### config.mk
export PLATFORM = ihp-sg13g2
export DESIGN_NAME = lap_stopwatch
export DESIGN_NICKNAME = d
export VERILOG_FILES = /design/src/rtl/sw_pkg.sv /design/src/rtl/sw_time_counter.sv /design/src/rtl/lap_stopwatch.sv
export SDC_FILE = /design/constraint.sdc
export NUM_CORES = 1
export LEC_CHECK = 0
export ABC_AREA = 1
export BUFFER_PORTS_ARGS = -buffer_cell sg13g2_buf_2
export CAP_MARGIN = 20
export CORE_MARGIN = 17
export CORE_UTILIZATION = 45
export CTS_CLUSTER_SIZE = 8
export DETAILED_ROUTE_END_ITERATION = 10
export PLACE_DENSITY = 0.66
export SKIP_CTS_REPAIR_TIMING = 1
export SYNTH_ARGS = -nofsm -noshare
export SYNTH_HDL_FRONTEND = slang
export SYNTH_SLANG_ARGS = --single-unit
### constraint.sdc
create_clock -name clk -period 6.3 [get_ports clk]
set_input_delay 1.26 -clock clk [delete_from_list [all_inputs] [get_ports clk]]
set_output_delay 1.26 -clock clk [all_outputs]
set_load 0.005 [all_outputs]
### src/rtl/sw_pkg.sv
// Shared widths, limits and the packed time record used by the stopwatch.
package sw_pkg;

  localparam int SEC_W  = 7;
  localparam int MIN_W  = 7;
  localparam int HOUR_W = 5;

  localparam logic [SEC_W-1:0] SEC_MAX = 7'd59;
  localparam logic [MIN_W-1:0] MIN_MAX = 7'd59;

  // One stored time value; hour in the top bits so records compare naturally.
  typedef struct packed {
    logic [HOUR_W-1:0] hour;
    logic [MIN_W-1:0]  min;
    logic [SEC_W-1:0]  sec;
  } time_rec_t;

  // All-zero record, used for cleared slots and out-of-range reads.
  function automatic time_rec_t time_rec_zero();
    time_rec_t r;
    r.hour = {HOUR_W{1'b0}};
    r.min  = {MIN_W{1'b0}};
    r.sec  = {SEC_W{1'b0}};
    return r;
  endfunction

endpackage

### src/rtl/sw_time_counter.sv
// Prescaler plus sec/min/hour cascade. The prescaler is held, not
// cleared, while stop is high so a paused second resumes where it left off.
// ring is registered so it rises in the same cycle the hour update appears.
module sw_time_counter
  import sw_pkg::*;
#(
  parameter int TICKS_PER_SEC = 1,
  parameter int HOUR_MAX      = 24
) (
  input  logic      clk_i,
  input  logic      rst_i,
  input  logic      clear_i,
  input  logic      stop_i,
  output time_rec_t time_o,
  output logic      ring_o
);

  localparam int PS_W = (TICKS_PER_SEC > 1) ? $clog2(TICKS_PER_SEC) : 1;
  localparam logic [PS_W-1:0]   PS_LAST   = PS_W'(TICKS_PER_SEC - 1);
  localparam logic [HOUR_W-1:0] HOUR_LAST = HOUR_W'(HOUR_MAX - 1);

  logic [PS_W-1:0]   presc_q, presc_d;
  logic [SEC_W-1:0]  sec_q, sec_d;
  logic [MIN_W-1:0]  min_q, min_d;
  logic [HOUR_W-1:0] hour_q, hour_d;
  logic              ring_q, ring_d;
  logic              tick_s;

  // Next-state for prescaler and the carry chain; clear overrides everything.
  always_comb begin
    presc_d = presc_q;
    sec_d   = sec_q;
    min_d   = min_q;
    hour_d  = hour_q;
    ring_d  = 1'b0;
    tick_s  = 1'b0;
    if (clear_i) begin
      presc_d = {PS_W{1'b0}};
      sec_d   = {SEC_W{1'b0}};
      min_d   = {MIN_W{1'b0}};
      hour_d  = {HOUR_W{1'b0}};
    end else if (!stop_i) begin
      if (presc_q == PS_LAST) begin
        presc_d = {PS_W{1'b0}};
        tick_s  = 1'b1;
      end else begin
        presc_d = presc_q + PS_W'(1);
      end
      if (tick_s) begin
        if (sec_q == SEC_MAX) begin
          sec_d = {SEC_W{1'b0}};
          if (min_q == MIN_MAX) begin
            min_d  = {MIN_W{1'b0}};
            ring_d = 1'b1;
            if (hour_q == HOUR_LAST) begin
              hour_d = {HOUR_W{1'b0}};
            end else begin
              hour_d = hour_q + HOUR_W'(1);
            end
          end else begin
            min_d = min_q + MIN_W'(1);
          end
        end else begin
          sec_d = sec_q + SEC_W'(1);
        end
      end else begin
        sec_d = sec_q;
      end
    end else begin
      presc_d = presc_q;
    end
  end

  // Time and ring registers with asynchronous reset.
  always_ff @(posedge clk_i or posedge rst_i) begin
    if (rst_i) begin
      presc_q <= {PS_W{1'b0}};
      sec_q   <= {SEC_W{1'b0}};
      min_q   <= {MIN_W{1'b0}};
      hour_q  <= {HOUR_W{1'b0}};
      ring_q  <= 1'b0;
    end else begin
      presc_q <= presc_d;
      sec_q   <= sec_d;
      min_q   <= min_d;
      hour_q  <= hour_d;
      ring_q  <= ring_d;
    end
  end

  assign time_o.hour = hour_q;
  assign time_o.min  = min_q;
  assign time_o.sec  = sec_q;
  assign ring_o      = ring_q;

endmodule

### src/rtl/lap_stopwatch.sv
// Stopwatch with a lap ring buffer. Captures store the registered time
// (the pre-increment value when a tick coincides). Reads are combinational,
// indexed back from the newest record.
module lap_stopwatch
  import sw_pkg::*;
#(
  parameter int TICKS_PER_SEC = 1,
  parameter int LAP_DEPTH     = 4,
  parameter int HOUR_MAX      = 24,
  parameter int OVERWRITE     = 1,
  localparam int PTR_W = $clog2(LAP_DEPTH),
  localparam int CNT_W = PTR_W + 1
) (
  input  logic              clk,
  input  logic              reset,
  input  logic              stop,
  input  logic              record,
  input  logic              clear,
  input  logic [PTR_W-1:0]  rd_idx,
  output logic              ring,
  output logic [SEC_W-1:0]  sec,
  output logic [MIN_W-1:0]  min,
  output logic [HOUR_W-1:0] hour,
  output logic [SEC_W-1:0]  rec_sec,
  output logic [MIN_W-1:0]  rec_min,
  output logic [HOUR_W-1:0] rec_hour,
  output logic [CNT_W-1:0]  lap_count,
  output logic              lap_full
);

  localparam logic [CNT_W-1:0] CNT_FULL = CNT_W'(LAP_DEPTH);

  time_rec_t            time_s;
  time_rec_t            lap_mem_q [LAP_DEPTH];
  time_rec_t            rd_rec_s;
  logic [PTR_W-1:0]     wr_ptr_q, wr_ptr_d;
  logic [CNT_W-1:0]     lap_count_q, lap_count_d;
  logic                 lap_full_q, lap_full_d;
  logic                 rec_prev_q, rec_prev_d;
  logic                 cap_edge_s;
  logic                 cap_en_s;
  logic [PTR_W-1:0]     rd_slot_s;
  logic                 rd_valid_s;

  sw_time_counter #(
    .TICKS_PER_SEC (TICKS_PER_SEC),
    .HOUR_MAX      (HOUR_MAX)
  ) u_time (
    .clk_i   (clk),
    .rst_i   (reset),
    .clear_i (clear),
    .stop_i  (stop),
    .time_o  (time_s),
    .ring_o  (ring)
  );

  // Edge detect on record and pointer/count bookkeeping for a capture.
  always_comb begin
    cap_edge_s  = record & ~rec_prev_q;
    rec_prev_d  = record;
    wr_ptr_d    = wr_ptr_q;
    lap_count_d = lap_count_q;
    cap_en_s    = 1'b0;
    if (clear) begin
      rec_prev_d  = 1'b0;
      wr_ptr_d    = {PTR_W{1'b0}};
      lap_count_d = {CNT_W{1'b0}};
    end else if (cap_edge_s && (!lap_full_q || (OVERWRITE != 0))) begin
      cap_en_s = 1'b1;
      wr_ptr_d = wr_ptr_q + PTR_W'(1);
      if (lap_full_q) begin
        lap_count_d = lap_count_q;
      end else begin
        lap_count_d = lap_count_q + CNT_W'(1);
      end
    end else begin
      cap_en_s = 1'b0;
    end
    lap_full_d = (lap_count_d == CNT_FULL);
  end

  // Lap control registers and buffer storage; clear wipes every slot.
  always_ff @(posedge clk or posedge reset) begin
    if (reset) begin
      wr_ptr_q    <= {PTR_W{1'b0}};
      lap_count_q <= {CNT_W{1'b0}};
      lap_full_q  <= 1'b0;
      rec_prev_q  <= 1'b0;
      for (int i = 0; i < LAP_DEPTH; i++) begin
        lap_mem_q[i] <= time_rec_zero();
      end
    end else begin
      wr_ptr_q    <= wr_ptr_d;
      lap_count_q <= lap_count_d;
      lap_full_q  <= lap_full_d;
      rec_prev_q  <= rec_prev_d;
      if (clear) begin
        for (int i = 0; i < LAP_DEPTH; i++) begin
          lap_mem_q[i] <= time_rec_zero();
        end
      end else if (cap_en_s) begin
        lap_mem_q[wr_ptr_q] <= time_s;
      end
    end
  end

  // Newest-first read; slots beyond the stored count read as zero.
  always_comb begin
    rd_slot_s  = wr_ptr_q - PTR_W'(1) - rd_idx;
    rd_valid_s = ({1'b0, rd_idx} < lap_count_q);
    if (rd_valid_s) begin
      rd_rec_s = lap_mem_q[rd_slot_s];
    end else begin
      rd_rec_s = time_rec_zero();
    end
  end

  assign sec       = time_s.sec;
  assign min       = time_s.min;
  assign hour      = time_s.hour;
  assign rec_sec   = rd_rec_s.sec;
  assign rec_min   = rd_rec_s.min;
  assign rec_hour  = rd_rec_s.hour;
  assign lap_count = lap_count_q;
  assign lap_full  = lap_full_q;

endmodule

==> summary.md, run 1 <==
| Metric | Value |
|---|---|
| Cell depth of the worst setup path | `8` |
| Syn nets | `about 660` |
| DR pass1 iterations | `4` |
| CTS sink count | `around 100` |
| Global Route Usage Sum | `8.330%` |
| Min cycle time layout | `a little under 4 ns` |
| Tapcells | `0` |
| ANT cells | `0` |
| Die width | `180.1 µm` |
| Max Freq | `253.4 MHz` |
| Clock latency on the worst-skew pair | `around 0.3 ns` |
| Distinct cells, synth | `24` |
| Nets | `around 750` |
| Syn avg cell area | `14.66 µm²` |
| Die area | `~32,000 µm²` |
| Reg-to-reg endpoint | `u_time.min_q[2]` |
| Initial Util | `between 40% and 50%` |
| Unrepaired setup endpoints after global routing | `no` |
| Worst-margin pin slew | `0.3644 ns` |
| CTS Root Buffer Type | `buf_8` |
| R2R cell count | `8` |
| Initial antenna violation count | `0` |
| Largest net degree at the start of global routing | `17` |
| Synth top cells by count | `nand2_1, o21ai_1, dfrbpq_1, inv_1, a21oi_1` |
| Worst EP required | `5.04 ns` |
| Crit path max-delay family | `buffers and inverters` |
| CP max stage delay | `0.27 ns` |
| First-pass GRT wire length | `31.20 mm` |
| Max cap viols | `0` |
| Num CTS Buffers | `17` |
| Warnings from Yosys | `1` |
| HP Class | `reg -> reg` |
| Worst setup path start | `rd_idx[1]` |
| Area grow syn2layout | `12.52%` |
| Max clock buf depth | `2` |
| Peak supply drop | `about 0.0072 V` |
| Clock Skews | `approximately 0.0047 ns` |
| Synth Instances | `between 600 and 700` |
| Worst setup path endpoint | `rec_sec[6]` |
| Post-route ant nets | `0` |
| Total Power | `around 1600 µW` |
| Cell taking the most area after synthesis | `dfrbpq_1` |
| Die H | `roughly 180 µm` |
| Dpl cell area | `~10,000 µm²` |
| CP arrival | `2.69 ns` |
| CTS tree | `built` |
| Sequential area share after synthesis | `52.53%` |
| Vias | `around 4,700` |
| Fillcell total | `between 1,000 and 1,500` |
| Register bit total from synthesis | `between 100 and 150` |
| Cell Chain, Critical Path | `buf_2 -> xnor2_1 -> xnor2_1 -> buf_1 -> buf_1 -> o21ai_1 -> a21oi_1 -> buf_2` |
| Final critical-path share of the clock period | `a little over three fifths` |
| Number of port buffers | `49` |
| WS Path Type | `in -> out` |
| Failing checks | `fanout limit` |
| FP Rows | `38` |
| Design area | `about 11,000 µm²` |
| Vias in the first global route | `4,725` |
| Share of the synthesized area in the top cell type | `a little over half` |
| Max FO, Critical Path | `8` |
| Final HPWL DP | `15.32 mm` |
| PwrDens | `148.4 nW/µm²` |
| Top cells by area, synth | `dfrbpq_1, o21ai_1, nand2_1, inv_1, a21oi_1` |
| Run status | `complete, but fails checks` |
| Leakage | `just under 0.7 µW` |
| Flop2flop setup slack | `~5.0 ns` |
| Ys flop type | `dfrbpq_1` |
| Mapped cell area | `between 9000 and 10,000 µm²` |
| Relative slew margins | `85.47%` |
| Fin. max-slew vios | `0` |
| Startpoint types | `input pin` |
| Clock transition at the registers of the reported paths | `around 0.03 ns` |
| Slowest CP cell | `buf_1` |
| Kind of end point of the critical path | `primary output` |
| Wirelength per Cell | `26.26 µm` |
| Core area | `around 21,000 µm²` |
| IO Pins | `50` |
| Cell with the most instances after synthesis | `nand2_1` |
| Share of layout cells above drive strength 1 | `around 11%` |
| Pins over their fanout limit | `1` |
| Final setup viols | `0` |
| DRC | `0` |
| Crit path buffers/inverters | `4` |
| Fin. Hold Viols | `0` |
| RD Place Congestion | `between 0.4 and 0.5` |
| Final wirelength | `19.74 mm` |
| TNS Setup | `0 ns` |
| Via density per instance | `6.190` |
| First DRT Iteration DRCs | `276` |
| FF-to-FF Start | `u_time.sec_q[0]` |
| GRT overflow | `0` |
| Number of H-tree levels | `4` |
==> per-stage QoR <==
step / hold WS, ns / instances / utilization (%) / setup WS (ns)
5_1_grt: 0.2987 / 752 / 51.74 / 2.230
4_1_cts: 0.2884 / 752 / 51.74 / 2.372
3_5_place_dp: 0.2793 / 726 / 47.92 / 2.380
2_1_floorplan: 0.2649 / 655 / - / 3.060
3_3_place_gp: 0.2779 / 726 / 47.92 / 2.450
6_report: 0.2877 / 752 / 51.74 / 2.353
==> cells by family (layout without fill, tap and decap cells) <==
| group | after synthesis | after routing | synth area share (%) |
|---|---|---|---|
| compound gates | 162 | 162 | 15.38 |
| xor+xnor | 6 | 6 | 0.9067 |
| buf+inv | 140 | 237 | 10.79 |
| flops | 103 | 103 | 52.53 |
| simple gates | 244 | 244 | 20.40 |
==> sequential cells by signal (all words and copies together), names as in the netlist <==
name	flops
lap_mem_q	76
u_time.min_q	7
u_time.sec_q	7
u_time.hour_q	5
lap_count	3
wr_ptr_q	2
lap_full	1
rec_prev_q	1
u_time.ring_o	1
==> worst min-delay path: stages (launching register included) <==
cell and delay [ns]:
dfrbpq_1 0.17, nand2_1 0.04, o21ai_1 0.04
==> placed cells by master, fill, tap and decap left out, types with 16 or more instances in the layout <==
| master | synthesis | routed |
|---|---|---|
| nand2_1 | 117 | 117 |
| o21ai_1 | 110 | 110 |
| inv_1 | 99 | 108 |
| dfrbpq_1 | 103 | 103 |
| buf_1 | 11 | 56 |
| a21oi_1 | 49 | 49 |
| buf_2 | 8 | 49 |
| nand3_1 | 48 | 48 |
| nor2_1 | 37 | 37 |
| buf_16 | 1 | 16 |
==> layout make-up <==
type                       count  area (µm²)  share of cell area (%)
timing repair buffer         105       851.0                   7.873
clock inverter                 9       48.99                  0.4532
clock buffer                  17       749.3                   6.933
sequential                   103        5046                   46.68
multi-input combinational    412        3524                   32.60
inverter                     106       589.7                   5.456
==> worst min path at each step <==
stage / cells after the start / end / from
after detailed placement: 2 / lap_mem_q[75] / lap_mem_q[75]
after CTS: 2 / lap_mem_q[75] / lap_mem_q[75]
after floorplan: 2 / lap_mem_q[74] / lap_mem_q[74]
final: 2 / lap_mem_q[63] / lap_mem_q[63]
after global routing: 2 / lap_mem_q[63] / lap_mem_q[63]
after global placement: 2 / lap_mem_q[65] / lap_mem_q[65]
==> power by group <==
| group | internal, µW | switching, µW | total (µW) |
|---|---|---|---|
| registers | 901 | 8.67 | 910 |
| clock network | 384 | 193 | 578 |
| logic | 33.8 | 82.3 | 116 |
| total | 1320 | 284 | 1600 |
==> metal layers <==
layer / routed length (µm) / vias to the layer above / GRT usage, % / share of wire (%)
Metal1: - / 2366 / - / -
Metal2: 10040 / 2179 / 20.76 / 51
Metal3: 9128 / 108 / 13.34 / 46
Metal4: 553 / 2 / 0.08232 / 2.8
Metal5: 18 / - / 0 / 0.091
(Power assumes the default switching activity.)
==> inputs of run 2 (changes only) <==
clock period = 3.7 ns   (was 6.3 ns; I/O delays follow)
==> summary.md, run 2 (synthesis gave the netlist of run 1 again) <==
| Metric | Value |
|---|---|
| Run status | `complete, but fails checks` |
| Failing checks | `fanout limit` |
| Final critical-path share of the clock period | `76.98%` |
| TNS Setup | `0 ns (unchanged)` |
| GRT overflow | `0 (unchanged)` |
| Core area | `20,890 µm² (unchanged)` |
| Placed Cells | `725 (-0.14%)` |
| Die width | `180.1 µm (unchanged)` |
| Finished Layout Cells | `751 (-0.13%)` |
| Wirelength per Cell | `27.00 µm (+2.8%)` |
| Max Freq | `roughly 350 MHz` |
| Vias in the first global route | `4,832 (+2.3%)` |
| Post-route ant nets | `0 (unchanged)` |
| CP arrival | `2.11 ns (-0.58 ns)` |
| Hold depth | `2 (unchanged)` |
| R2R cell count | `5 (-3)` |
| Clock latency on the worst-skew pair | `0.30 ns (about the same)` |
| Die area | `32,440 µm² (unchanged)` |
| Initial antenna violation count | `0 (unchanged)` |
| Clock share of power | `36.2% (+0.2 points)` |
| Clock Skews | `0.004205 ns (-0.0005316 ns)` |
| Peak supply drop | `0.005416 V (-24%)` |
| Share of layout cells above drive strength 1 | `11.05% (+0.015 points)` |
| Most flops, register | `lap_mem_q` |
| HP Class | `reg -> reg` |
| RD Place Congestion | `0.4933 (-0.90%)` |
| Crit path max-delay family | `simple AND/OR/NAND/NOR gates` |
| CTS Root Buffer Type | `buf_8` |
| FP Rows | `38 (unchanged)` |
| Pins over their fanout limit | `1 (unchanged)` |
| Worst-margin pin slew | `0.3401 ns (-0.02433 ns)` |
| CTS sink count | `103 (unchanged)` |
| Crit path buffers/inverters | `3 (-1)` |
| Min cycle time layout | `~2.8 ns` |
| Cell Chain, Critical Path | `buf_2 -> xnor2_1 -> nand2_1 -> nand2_1 -> buf_1 -> nand2b_1 -> nand3_1 -> a21oi_1 -> buf_2` |
| Startpoint types | `input pin` |
| Commonest non-fill, non-tap cell in the layout | `nand2_1` |
| Most frequent cells in the layout | `nand2_1, o21ai_1, inv_1, dfrbpq_1, buf_1` |
| Largest net degree at the start of global routing | `17 (unchanged)` |
| PwrDens | `253.4 nW/µm² (+71%)` |
| Nets | `751 (-0.13%)` |
| Initial Util | `45.98% (unchanged)` |
| Unrepaired setup endpoints after global routing | `no` |
| Num CTS Buffers | `17 (unchanged)` |
| Number of port buffers | `49 (unchanged)` |
| WS Path Type | `in -> out` |
| Seq pwr share | `56.6% (about the same)` |
| Routed length on Metal3 | `9.239 mm (+1.2%)` |
| Internal power | `2246 µW (+70%)` |
| Max FO, Critical Path | `8 (unchanged)` |
| Clock transition at the registers of the reported paths | `0.03 ns (about the same)` |
| Metal2 WL | `10.24 mm (+2.0%)` |
| Via density per instance | `6.138 (-0.83%)` |
| Global Route Usage Sum | `8.709% (+0.38 points)` |
| CTS tree | `built` |
| Kind of end point of the critical path | `primary output` |
| Final wirelength | `20.28 mm (+2.7%)` |
| DRC | `0 (unchanged)` |
| First-pass GRT wire length | `32.87 mm (+5.3%)` |
| Vias | `4,610 (-0.97%)` |
| Final setup viols | `0 (unchanged)` |
| Final HPWL DP | `15.64 mm (+2.1%)` |
| Max cap viols | `0 (unchanged)` |
| ANT cells | `0 (unchanged)` |
| IO Pins | `50 (unchanged)` |
| Psw | `490.5 µW (+73%)` |
| Combinational share of power | `7.2% (about the same)` |
| Max reg flops | `76 (unchanged)` |
| Leakage | `0.6795 µW (+0.22%)` |
| Slowest CP cell | `nand2_1` |
| DR pass1 iterations | `4 (unchanged)` |
| Fin. max-slew vios | `0 (unchanged)` |
| Area grow syn2layout | `12.45% (about the same)` |
| WL Metal4 | `794 µm (+44%)` |
| Cell depth of the worst setup path | `9 (+1)` |
| Worst EP required | `2.96 ns (-2.08 ns)` |
| Total Power | `2737 µW (+71%)` |
| Max clock buf depth | `2 (unchanged)` |
| Number of H-tree levels | `4 (unchanged)` |
| Sw Share | `17.92% (+0.21 points)` |
| Relative slew margins | `86.44% (+0.97 points)` |
| Fin. Hold Viols | `0 (unchanged)` |
| First DRT Iteration DRCs | `229 (-17%)` |
| Tapcells | `0 (unchanged)` |
| CP max stage delay | `0.26 ns (about the same)` |
| Largest regs | `lap_mem_q: 76 flops, u_time.min_q: 7 flops, u_time.sec_q: 7 flops` |
| Die H | `180.1 µm (unchanged)` |
[run 2: cell types whose count changed in the layout (fill, tap and decap cells not counted), sizes merged]
cell  previous run  this run
buf            122       121
[run 2: final cells by class]
class                           count  area (µm²)
Timing Repair Buffer              104       843.7
Fill cell                        1217       10090
Clock buffer                       17       749.3
Multi-Input combinational cell    412        3524
Inverter                          106       589.7
Sequential cell                   103        5046
Clock inverter                      9       48.99
[run 2: path summary, 6_finish.rpt]
check,startpoint,end,slack [ns]
min,lap_mem_q[75],lap_mem_q[75],0.29
max in group asynchronous,reset,lap_mem_q[65],2.20
min in group asynchronous,reset,lap_mem_q[58],0.71
max reg2reg,wr_ptr_q[0],lap_mem_q[18],2.29
max,rd_idx[1],rec_hour[0],0.85
min reg2reg,lap_mem_q[75],lap_mem_q[75],0.29
[run 2: routing by layer]
layer   track usage, %  share of wire, %  vias to the layer above
Metal1               -                 -                     2362
Metal2           21.85                51                     2144
Metal3           13.90                46                      104
Metal4               0               3.9                        0
Metal5               0                 0                        -
[run 2: worst reg2reg max path: cells and delay by family (launching register included)]
family | cells | stage delay (ns)
AOI/OAI and AO/OA | 2 | 0.38
buffers and inverters | 2 | 0.54
and+or+nand+nor | 1 | 0.11
DFF | 1 | 0.25
[run 2: through the flow]
step	setup WS (ns)	area, µm²	hold WS (ns)	utilization [%]
2_1_floorplan	0.9804	9605	0.2649	-
3_3_place_gp	0.9784	10000	0.2763	47.88
3_5_place_dp	0.8672	10000	0.2808	47.88
4_1_cts	0.8627	10800	0.2901	51.70
5_1_grt	0.7039	10800	0.3082	51.70
6_report	0.8518	10800	0.2876	51.70
[run 2: power by group through the flow]
stage | registers, µW | logic [µW] | clock network (µW)
after global placement | 1560 | 195 | 0
after global routing | 1550 | 223 | 1040
after detailed placement | 1560 | 197 | 0
after floorplan | 1560 | 144 | 0
final | 1550 | 197 | 992
after CTS | 1550 | 198 | 1000
==> inputs of run 3 (changes only) <==
clock period = 2.7 ns   (was 3.7 ns; I/O delays follow)
==> summary.md, run 3 (synthesis gave the netlist of run 1 again) <==
| Metric | Value |
|---|---|
| CTS sink count | `103 (unchanged)` |
| WS Path Type | `in -> out` |
| Worst EP required | `2.16 ns (-0.80 ns)` |
| Fin. Hold Viols | `0 (unchanged)` |
| GRT overflow | `0 (unchanged)` |
| Vias in the first global route | `4,655 (-3.7%)` |
| Largest net degree at the start of global routing | `17 (unchanged)` |
| Tapcells | `0 (unchanged)` |
| Total Power | `3750 µW (+37%)` |
| First DRT Iteration DRCs | `269 (+17%)` |
| Kind of end point of the critical path | `primary output` |
| Clock latency on the worst-skew pair | `0.30 ns (about the same)` |
| ANT cells | `0 (unchanged)` |
| First-pass GRT wire length | `31.59 mm (-3.9%)` |
| Most flops, register | `lap_mem_q` |
| Number of H-tree levels | `4 (unchanged)` |
| IO Pins | `50 (unchanged)` |
| Fillcell total | `1,215 (-0.16%)` |
| Die area | `32,440 µm² (unchanged)` |
| Max FO, Critical Path | `8 (unchanged)` |
| Initial antenna violation count | `0 (unchanged)` |
| CTS tree | `built` |
| Layout Utilization | `51.81% (+0.10 points)` |
| Largest regs | `lap_mem_q: 76 flops, u_time.min_q: 7 flops, u_time.sec_q: 7 flops` |
| Number of port buffers | `49 (unchanged)` |
| Area occupied by multi-input gates | `3524 µm² (unchanged)` |
| Fin. max-slew vios | `0 (unchanged)` |
| Worst-margin pin slew | `0.4720 ns (+0.1319 ns)` |
| Peak supply drop | `0.004014 V (-26%)` |
| DRC | `0 (unchanged)` |
| Unrepaired setup endpoints after global routing | `no` |
| TNS Setup | `0 ns (unchanged)` |
| Min cycle time layout | `roughly 2.4 ns` |
| Crit path buffers/inverters | `3 (unchanged)` |
| Crit path max-delay family | `XOR/XNOR gates` |
| PwrDens | `346.4 nW/µm² (+37%)` |
| CP arrival | `1.86 ns (-0.25 ns)` |
| Max cap viols | `0 (unchanged)` |
| Wirelength per Cell | `26.80 µm (-0.74%)` |
| HP Class | `reg -> reg` |
| Startpoint types | `input pin` |
| Global Route Usage Sum | `8.447% (-0.26 points)` |
| FF+latch area | `5046 µm² (unchanged)` |
| Final HPWL DP | `15.15 mm (-3.1%)` |
| Leakage | `0.6813 µW (+0.26%)` |
| FP Rows | `38 (unchanged)` |
| Via density per instance | `6.181 (+0.69%)` |
| Final critical-path share of the clock period | `89.07%` |
| RD Place Congestion | `0.4937 (about the same)` |
| Pins over their fanout limit | `1 (unchanged)` |
| Initial Util | `45.98% (unchanged)` |
| Vias | `4,648 (+0.82%)` |
| Nets | `752 (+0.13%)` |
| Max reg flops | `76 (unchanged)` |
| Final setup viols | `0 (unchanged)` |
| Clock Skews | `0.008058 ns (+0.003853 ns)` |
| DR pass1 iterations | `4 (unchanged)` |
| Max clock buf depth | `2 (unchanged)` |
| Area grow syn2layout | `12.67%` |
| Commonest non-fill, non-tap cell in the layout | `nand2_1` |
| Post-route ant nets | `0 (unchanged)` |
| Slowest CP cell | `xnor2_1` |
| Clock transition at the registers of the reported paths | `0.03 ns (about the same)` |
| Failing checks | `fanout limit` |
| Most frequent cells in the layout | `nand2_1, o21ai_1, inv_1, dfrbpq_1, buf_2` |
| Die H | `180.1 µm (unchanged)` |
| Cell Chain, Critical Path | `buf_2 -> xnor2_1 -> xnor2_1 -> buf_1 -> o21ai_1 -> a21oi_1 -> buf_2` |
| CTS Root Buffer Type | `buf_8` |
| Num CTS Buffers | `17 (unchanged)` |
| Max Freq | `between 400 and 500 MHz` |
| Final wirelength | `20.15 mm (-0.61%)` |
| Relative slew margins | `81.18% (-5.3 points)` |
| Run status | `complete, but fails checks` |
| Core area | `20,890 µm² (unchanged)` |
| CP max stage delay | `0.34 ns (+0.08 ns)` |
| Share of layout cells above drive strength 1 | `11.70% (+0.65 points)` |
| Die width | `180.1 µm (unchanged)` |
## run 3: power by group
part / switching (µW) / internal, µW
Combinational: 192 / 81.1
Clock: 455 / 897
Sequential: 19.9 / 2100
Total: 668 / 3080
## run 3: cell type report
class,instances,share of cell area (%)
sequential,103,46.62
clock inverter,9,0.4526
timing repair buffer,105,7.997
multi-input combinational,412,32.56
inverter,106,5.448
clock buffer,17,6.924
## run 3: path summary, 6_finish.rpt
kind,from,to,slack (ns),depth (start not counted)
worst max-delay path,rd_idx[1],rec_min[0],0.30,7
worst min-delay path,lap_mem_q[25],lap_mem_q[25],0.29,2
worst max register to register,u_time.sec_q[0],u_time.min_q[2],1.37,8
worst min register to register,lap_mem_q[25],lap_mem_q[25],0.29,2
max in group asynchronous,reset,lap_mem_q[63],1.43,5
min in group asynchronous,reset,lap_mem_q[55],0.63,2
## run 3: worst min-delay path, cell delays in order, from the launching register on
cell and delay [ns]:
dfrbpq_1 0.17, nand2_1 0.04, o21ai_1 0.04
## run 3: per-layer routing
layer | wire (µm) | vias up | track usage (%)
Metal3 | 9280 | 111 | 13.70
Metal1 | - | 2371 | -
Metal4 | 640 | 4 | 0.3704
Metal5 | 13 | - | 0
Metal2 | 10220 | 2162 | 20.54
## run 3: through the flow
stage               cell area [µm²]  hold WS, ns  worst slack (ns)  std cells
floorplan                      9605       0.2649            0.1804        655
global placement              10020       0.2767            0.3977        726
detailed placement            10020       0.2803            0.3333        726
CTS                           10820       0.2902            0.3197        752
global route                  10820       0.3047            0.1854        752
finish                        10820       0.2916            0.2951        752
